$ cat config.mk
export PLATFORM = asap7
export DESIGN_NAME = decoder24_stream
export DESIGN_NICKNAME = d
export VERILOG_FILES = /design/src/rtl/decoder24_pkg.sv /design/src/rtl/decoder24_stream_sync_fifo.sv /design/src/rtl/decoder24_stream.sv
export SDC_FILE = /design/constraint.sdc
export NUM_CORES = 1
export LEC_CHECK = 0
export ABC_AREA = 1
export BUFFER_PORTS_ARGS = -buffer_cell BUFx2_ASAP7_75t_R
export CAP_MARGIN = 20
export CORE_UTILIZATION = 45
export CORNER = WC
export DETAILED_ROUTE_END_ITERATION = 8
export PLACE_DENSITY = 0.72
export SLEW_MARGIN = 20
export SYNTH_ARGS = -nofsm -noshare
export SYNTH_HDL_FRONTEND = slang
export SYNTH_SLANG_ARGS = --single-unit
$ cat constraint.sdc
# times in ps, capacitances in fF
create_clock -name clk -period 490 [get_ports clk]
set_input_delay 24.5 -clock clk [delete_from_list [all_inputs] [get_ports clk]]
set_output_delay 24.5 -clock clk [all_outputs]
set_load 10 [all_outputs]
$ cat src/rtl/decoder24_pkg.sv
// Shared code constants, one-hot word type and the 2-to-4 decode used by the
// streaming decoder.
package decoder24_pkg;

  localparam logic [1:0] CODE_D0 = 2'b00;
  localparam logic [1:0] CODE_D1 = 2'b01;
  localparam logic [1:0] CODE_D2 = 2'b10;
  localparam logic [1:0] CODE_D3 = 2'b11;

  typedef logic [3:0] onehot4_t;

  function automatic onehot4_t decode(input logic [1:0] code);
    onehot4_t oh;
    oh = '0;
    case (code)
      CODE_D0: oh = 4'b0001;
      CODE_D1: oh = 4'b0010;
      CODE_D2: oh = 4'b0100;
      CODE_D3: oh = 4'b1000;
      default: oh = '0;
    endcase
    return oh;
  endfunction

endpackage

$ cat src/rtl/decoder24_stream_sync_fifo.sv
// Synchronous FIFO: storage, wrapping pointers and occupancy count.
// Callers guarantee no push when full and no pop when empty.
module sync_fifo #(
  parameter int unsigned WIDTH = 2,
  parameter int unsigned DEPTH = 4,
  localparam int unsigned AW = $clog2(DEPTH),
  localparam int unsigned LW = AW + 1
) (
  input  logic             clk,
  input  logic             rst,
  input  logic             push,
  input  logic             pop,
  input  logic [WIDTH-1:0] wdata,
  output logic [WIDTH-1:0] rdata,
  output logic [LW-1:0]    level
);

  logic [WIDTH-1:0] mem [DEPTH];
  logic [AW-1:0]    wr_ptr;
  logic [AW-1:0]    rd_ptr;

  assign rdata = mem[rd_ptr];

  always_ff @(posedge clk) begin
    if (push) mem[wr_ptr] <= wdata;
  end

  // DEPTH is a power of two, so pointers wrap naturally at AW bits.
  always_ff @(posedge clk) begin
    if (rst) begin
      wr_ptr <= '0;
      rd_ptr <= '0;
      level  <= '0;
    end else begin
      if (push) wr_ptr <= wr_ptr + 1'b1;
      if (pop)  rd_ptr <= rd_ptr + 1'b1;
      case ({push, pop})
        2'b10:   level <= level + 1'b1;
        2'b01:   level <= level - 1'b1;
        default: level <= level;
      endcase
    end
  end

endmodule

$ cat src/rtl/decoder24_stream.sv
// Flow-controlled 2-to-4 decoder: FIFO-buffered codes presented as a registered
// one-hot word with valid/ready, global enable and saturating delivery count.
module decoder24_stream
  import decoder24_pkg::*;
#(
  parameter int unsigned DEPTH = 4,
  parameter int unsigned CNT_W = 8
) (
  input  logic                   clk,
  input  logic                   rst,
  input  logic                   en,
  input  logic                   in_valid,
  output logic                   in_ready,
  input  logic                   c0,
  input  logic                   c1,
  output logic                   out_valid,
  input  logic                   out_ready,
  output logic                   d0,
  output logic                   d1,
  output logic                   d2,
  output logic                   d3,
  output logic [$clog2(DEPTH):0] level,
  output logic [CNT_W-1:0]       cnt
);

  localparam int unsigned LW = $clog2(DEPTH) + 1;

  logic       push;
  logic       pop;
  logic       xfer;
  logic       out_valid_q;
  onehot4_t   word_q;
  logic [1:0] fifo_code;

  sync_fifo #(
    .WIDTH(2),
    .DEPTH(DEPTH)
  ) u_fifo (
    .clk   (clk),
    .rst   (rst),
    .push  (push),
    .pop   (pop),
    .wdata ({c1, c0}),
    .rdata (fifo_code),
    .level (level)
  );

  // in_ready looks only at the registered level, so a full FIFO never
  // accepts in the same cycle it pops.
  assign in_ready  = en && (level != LW'(DEPTH));
  assign push      = in_valid && in_ready;
  assign out_valid = en && out_valid_q;
  assign xfer      = out_valid && out_ready;
  assign pop       = en && (level != '0) && (!out_valid_q || out_ready);

  assign {d3, d2, d1, d0} = out_valid ? word_q : '0;

  always_ff @(posedge clk) begin
    if (rst) begin
      out_valid_q <= 1'b0;
      word_q      <= '0;
      cnt         <= '0;
    end else if (en) begin
      if (pop) begin
        out_valid_q <= 1'b1;
        word_q      <= decode(fifo_code);
      end else if (xfer) begin
        out_valid_q <= 1'b0;
      end
      if (xfer && (cnt != '1)) cnt <= cnt + 1'b1;
    end
  end

endmodule

==> results of run 1 <==
-- worst min path at each step --
stage | from | endpoint | slack [ps]
final | c0 | u_fifo.mem[0][0]$_DFFE_PP_ | 8
after global routing | c0 | u_fifo.mem[2][0]$_DFFE_PP_ | 3
after CTS | c1 | u_fifo.mem[0][1]$_DFFE_PP_ | 6
after detailed placement | rst | word_q[1]$_SDFFE_PP0P_ | 65
after global placement | rst | word_q[1]$_SDFFE_PP0P_ | 64
after floorplan | c0 | u_fifo.mem[0][0]$_DFFE_PP_ | 37
-- layout make-up --
cell class | instances | area (µm²)
Sequential cell | 30 | 8.75
Tap cell | 52 | 1.52
Multi-Input combinational cell | 122 | 12.5
Timing Repair Buffer | 29 | 2.11
Inverter | 28 | 1.43
Fill cell | 275 | 22.6
Clock buffer | 8 | 1.12
-- kinds of logic after synthesis --
logic type | Yosys count
XOR/XNOR | 2
flip-flops | 30
AND/OR/NAND/NOR | 75
buffers and inverters | 33
AO/OA/AOI/OAI | 45
-- power by group --
group	internal, µW	total [µW]	switching (µW)	leakage, µW
logic	28.7	67.1	38.1	0.244
registers	74.6	85.3	10.7	0.0826
clock network	33.7	54.2	20.6	0.0207
-- metal layers --
layer,up-vias,share of wire (%),global-route usage [%],wire length (µm)
M1,652,-,-,-
M2,803,43,12.3,153
M3,58,45,9.93,158
M4,15,7.4,2.85,26
M5,0,3.7,1.84,13
M6,0,0,0,0
M7,-,0,0,0
-- registers in the layout, indices dropped and copies added, names as in the netlist, named ones only --
| register | flops |
|---|---|
| out_valid_q | 1 |
| word_q | 4 |
| u_fifo.level | 3 |
| u_fifo.wr_ptr | 2 |
| u_fifo.rd_ptr | 2 |
| cnt | 8 |
| u_fifo.mem | 8 |
-- cells in the final DEF, fill, tap and decap left out, types with 3 or more instances in the layout --
master | Yosys | routed
BUFx2 | 1 | 34
NAND3x1 | 3 | 3
NOR2x1 | 21 | 21
AOI21x1 | 10 | 10
INVx1 | 22 | 22
AO21x1 | 13 | 13
OA21x2 | 10 | 10
AND2x2 | 10 | 10
DFFHQNx1 | 30 | 30
AND3x1 | 14 | 14
OR2x2 | 3 | 3
NOR2x2 | 8 | 8
OAI21x1 | 9 | 9
INVx2 | 4 | 4
NAND2x1 | 11 | 11
-- stage by stage --
stage	setup slack [ps]	hold WS, ps	util, %	total power (µW)
CTS	90.7	6.16	54.8	208
detailed placement	100	65.0	51.8	155
floorplan	57.7	37.2	-	150
global route	76.9	2.92	54.8	213
finish	94.9	8.20	54.8	207
global placement	104	64.2	51.8	154
-- worst max-delay path: stages (launching register included) --
cell and delay (ps):
DFFHQNx1 130, NAND3x1 46, NAND2x1 34, BUFx2 56
OR2x2 49, NAND2x1 17, AND3x1 42
==> impl_results.md, run 1 <==
- Status: completed
- Count of different cell masters after synthesis: 28
- Commonest cells post-synth: DFFHQNx1 (30), INVx1 (22), NOR2x1 (21)
- Initial Util: 46.6%
- Hpwl dp: about 280 µm
- WL per Instance: 1.31 µm
- # Post-CTS Setup Buffers: 0
- Hold buffers post-CTS: 5
- Total GRT Usage: under 10%
- DRT Wirelength: 352 µm
- P per Cell Area: 7540 nW/µm²
- Clock transition at the registers of the reported paths: 49 ps
- Cells resized by post-CTS repair: 0
- R2r worst-path depth: 6
- Worst EP arrival: ~450 ps
- Static leakage: 0.347 µW
- CTS Sinks: 30
- Worst Path Required: 544 ps
- Post-Syn Area: approximately 23 µm²
- First-pass DRT Iterations: 2
- Syn Inst Count: 185
- Max rail drop VDD: 1.63 mV
- Worst-Margin Slew: 192 ps
- Die ar.: approximately 85 µm²
- Most frequent cell after synthesis: DFFHQNx1
- DP Cell Count: around 260
- Placed instance area: approximately 26 µm²
- Worst skew pair latency: around 76 ps
- # IOs: 24
- Fmax: about 2.5 GHz
- Startpoint class of the critical path: register
- Synth top area share: 37.5%
- Max_cap viols: 0
- Post-synthesis simple-gate area fraction: roughly a third
- Antenna Cells: 0
- Final setup violating endpoints: 0
- Worst hold path depth: 3
- Crit end category: register
- Main combinational cell family by area after synthesis: simple AND/OR/NAND/NOR gates
- Largest cells by area after synthesis: DFFHQNx1 (38%), NOR2x1 (7.9%), AND3x1 (5.3%)
- Routed Antenna Nets: 0
- Slew headroom: 40.0%
- Row count: 26
- Compound-cell area share of the yosys netlist: about a fifth
- Setup CP Type: reg -> reg
- Area Overhead vs Synth: 17.6%
- Fin crit period: roughly 400 ps
- Gr ovfl total: 0
- CTS tree: built
- Post-synthesis sequential area ratio: 37.5%
- Post-synth net total: 192
- Max Transition Viols Final: 0
- Core area: 50.0 µm²
- Worst Clk Skew: about 6.9 ps
- Vias in the first global route: about 1,400
- Largest net degree at the start of global routing: 16
- Total CTS buffers: 5
- FF-to-FF Start: u_fifo.level[0]$_SDFFE_PP0P_
- Non-Filler Instances: ~270
- Avg Inst Size Synth: 0.126 µm²
- H-tree depth: 2
- First-pass GRT wire length: around 600 µm
- Final Hold Viols: 0
- Share of layout cells above drive strength 1: 36.9%
- RSZ-0062 raised after global routing: false
- Hold WC Path Type: in -> reg
- Width of the die: between 9 and 10 µm
- Synth warn: 1
- Final instance area: 27.4 µm²
- Number of I/O port buffers: 23
- Total negative slack: 0 ps
- FF+latch count, synth: 30
- Top FF cell, synth: DFFHQNx1
- Crit. Startpoint: u_fifo.level[0]$_SDFFE_PP0P_
- DRC: 0
- GPL Wtd Cong: 0.508
- Synth area leader: DFFHQNx1
- Drt first-iter violations: 23
- DR vias/cell: approximately 5.7
- Fin crit share: between 80% and 90%
- Adder-cell share of the synthesized area: 0%
- Nets: 223
- Vert. Die Dim: 9.20 µm
- Root Driver: BUFx2
- Ys async rst share: 0%
- Longest Clk Path Bufs: 2
- Total number of vias: approximately 1,500
- Peak fanout along the critical path: 9
- Post-synthesis xor/xnor area fraction: 1.38%
- R2R setup slack: 95 ps
Note: power is estimated with default switching activity, not from simulation.
==> inputs of run 2 (changes only) <==
==> constraint.sdc (replaced) <==
# times in ps, capacitances in fF
create_clock -name clk -period 395 [get_ports clk]
set_input_delay 19.75 -clock clk [delete_from_list [all_inputs] [get_ports clk]]
set_output_delay 19.75 -clock clk [all_outputs]
set_load 10 [all_outputs]
==> impl_results.md, run 2 (synthesized netlist as in run 1, its figures left out) <==
- Critical-path cell list: BUFx2 -> INVx8 -> AOI21x1 -> BUFx2
- Width of the die: 9.20 µm (unchanged)
- Hold Slack: 2.58 ps (-5.62 ps)
- Routed Antenna Nets: 0 (unchanged)
- CTS tree: built
- RSZ-0062 raised after global routing: false
- # IOs: 24 (unchanged)
- Clock transition at the registers of the reported paths: 47 ps (-3 ps)
- Startpoint class of the critical path: register
- First-pass DRT Iterations: 3 (+1)
- Vias in the first global route: 1,484 (+4.1%)
- Fillcell total: 279 (+1.5%)
- Gr ovfl total: 0 (unchanged)
- Final setup violating endpoints: 0 (unchanged)
- Most frequent cells in the layout: BUFx2 (43), DFFHQNx1 (29), INVx1 (21), NOR2x1 (21), AND3x1 (14)
- Worst skew pair latency: 77 ps (about the same)
- Max_cap viols: 0 (unchanged)
- Clock network power share: 25.8% (-0.5 points)
- Setup CP Type: reg -> out
- Sequential power share: 39.4% (-1.9 points)
- Vert. Die Dim: 9.20 µm (unchanged)
- Hold EP: u_fifo.level[1]$_SDFFE_PP0P_
- Initial Util: 46.6% (unchanged)
- Comb power frac: 34.8% (+2.3 points)
- Area Overhead vs Synth: 21.1%
- Crit end category: output pin
- Internal: 174 µW (+27%)
- Total CTS buffers: 5 (unchanged)
- Psw: 87.2 µW (+26%)
- Die ar.: 84.6 µm² (unchanged)
- Fin crit share: ~93%
- Worst Clk Skew: 6.59 ps (-0.320 ps)
- Hold path start: rst
- Status: completed
- Largest net degree at the start of global routing: 11 (-5)
- Slowest-stage cell, CP: DFFHQNx2
- Final Hold Viols: 0 (unchanged)
- Static leakage: 0.363 µW (+4.5%)
- CP top delay family: buffers and inverters
- FF-to-FF Start: u_fifo.level[1]$_SDFFE_PP0P_
- P per Cell Area: 9250 nW/µm² (+23%)
- Total negative slack: 0 ps (unchanged)
- WL per Instance: 1.27 µm (-3.0%)
- Bufs and invs on worst path: 3 (+2)
- Worst EP arrival: 347 ps (-102 ps)
- Share of layout cells above drive strength 1: 40.5% (+3.7 points)
- Top cell by count, worst path: BUFx2
- Slew headroom: 70.3% (+30 points)
- Hold WC Path Type: in -> reg
- Nets: 233 (+4.5%)
- Fin crit period: 366 ps
- Worst Path Required: 375 ps (-169 ps)
- Total GRT Usage: 5.66% (+0.17 points)
- Antenna Cells: 0 (unchanged)
- Worst hold path depth: 4 (+1)
- Commonest non-fill, non-tap cell in the layout: BUFx2
- Placed instance area: 26.6 µm² (+2.6%)
- Root Driver: BUFx2
- First-pass GRT wire length: 622 µm (+3.2%)
- H-tree depth: 2 (unchanged)
- Net Sw Frac: 33.4% (-0.18 points)
- DRT Wirelength: 354 µm (+0.57%)
- Crit path largest cell delay: 96 ps (-34 ps)
- CTS Sinks: 30 (unchanged)
- Fmax: between 2 and 3 GHz
- Core area: 50.0 µm² (unchanged)
- Biggest regs: cnt x8, u_fifo.mem x8, word_q x4
- R2r worst-path depth: 6 (unchanged)
- Total number of vias: 1,541 (+0.85%)
- Worst-Margin Slew: 95.2 ps (-96.8 ps)
- Longest Clk Path Bufs: 2 (unchanged)
- Row count: 26 (unchanged)
- GPL Wtd Cong: 0.513 (+1.1%)
- Peak fanout along the critical path: 4 (-5)
- Final instance area: 28.2 µm² (+3.0%)
- R2R setup slack: 31 ps (-64 ps)
- Max rail drop VDD: 2.20 mV (+35%)
- Max Transition Viols Final: 0 (unchanged)
- Hpwl dp: 283 µm (+2.2%)
- DR vias/cell: 5.52 (-2.8%)
- Number of I/O port buffers: 23 (unchanged)
- DRC: 0 (unchanged)
- Drt first-iter violations: 5 (-78%)
## run 2: cell count changes in the layout (fill, tap and decap cells not counted)
| cell | change |
|---|---|
| BUFx2 | +9 |
| BUFx6f | +1 |
| DFFHQNx1 | -1 |
| DFFHQNx2 | +1 |
| INVx1 | -1 |
| INVx2 | +1 |
## run 2: what timing repair did
item / CTS / global route
hold buffers: 6 / 1
setup buffers: 0 / 0
endpoints found under the setup margin: 0 / 1
resized for setup: 0 / 1
hold endpoints to repair: 13 / 4
## run 2: final cells by class
cell class                 instances  area (µm²)  area share [%]
inverter                          28        1.44            5.11
tap                               52        1.52            5.37
sequential                        30        8.76            31.0
multi-input combinational        122        12.5            44.2
timing repair buffer              39        2.92            10.3
clock buffer                       8        1.12            3.98
## run 2: power groups by stage
| stage | clock, µW | combinational [µW] | sequential (µW) |
|---|---|---|---|
| floorplan | 0 | 81.1 | 105 |
| global placement | 0 | 89.9 | 106 |
| detailed placement | 0 | 90.2 | 106 |
| CTS | 68.3 | 91.2 | 103 |
| global route | 70.9 | 95.6 | 104 |
| finish | 67.4 | 90.9 | 103 |
## run 2: per-layer routing
layer | vias to the layer above | routed length [µm] | GRT usage, %
M5 | 0 | 15 | 2.48
M6 | 0 | 0 | 0
M4 | 17 | 28 | 2.62
M1 | 672 | - | -
M2 | 799 | 147 | 12.4
M3 | 53 | 163 | 10.3
M7 | - | 0 | 0
## run 2: worst min-delay path, delay by kind of cell
family                 cells  cell delay [ps]
and+or+nand+nor            1               11
AOI/OAI and AO/OA          1               27
buffers and inverters      2               49
## run 2: metrics by stage
step / cells / total power (µW) / util, % / setup slack (ps)
global placement: 264 / 196 / 53.1 / 33.2
detailed placement: 264 / 196 / 53.1 / 29.0
CTS: 278 / 263 / 56.3 / 22.1
finish: 279 / 261 / 56.4 / 28.7
global route: 279 / 270 / 56.4 / 13.4
floorplan: 185 / 186 / - / -23.0
## run 2: worst max-delay path by stage
stage | startpoint | end | slack, ps | cells past startpoint
CTS | out_valid_q$_SDFFE_PP0P_ | u_fifo.level[1]$_SDFFE_PP0P_ | 22 | 8
floorplan | u_fifo.level[1]$_SDFFE_PP0P_ | u_fifo.level[2]$_SDFFE_PP0P_ | -23 | 8
detailed placement | u_fifo.level[0]$_SDFFE_PP0P_ | u_fifo.level[1]$_SDFFE_PP0P_ | 29 | 7
global placement | u_fifo.level[0]$_SDFFE_PP0P_ | u_fifo.level[1]$_SDFFE_PP0P_ | 33 | 7
global route | u_fifo.level[2]$_SDFFE_PP0P_ | in_ready | 13 | 4
finish | u_fifo.level[2]$_SDFFE_PP0P_ | in_ready | 29 | 4
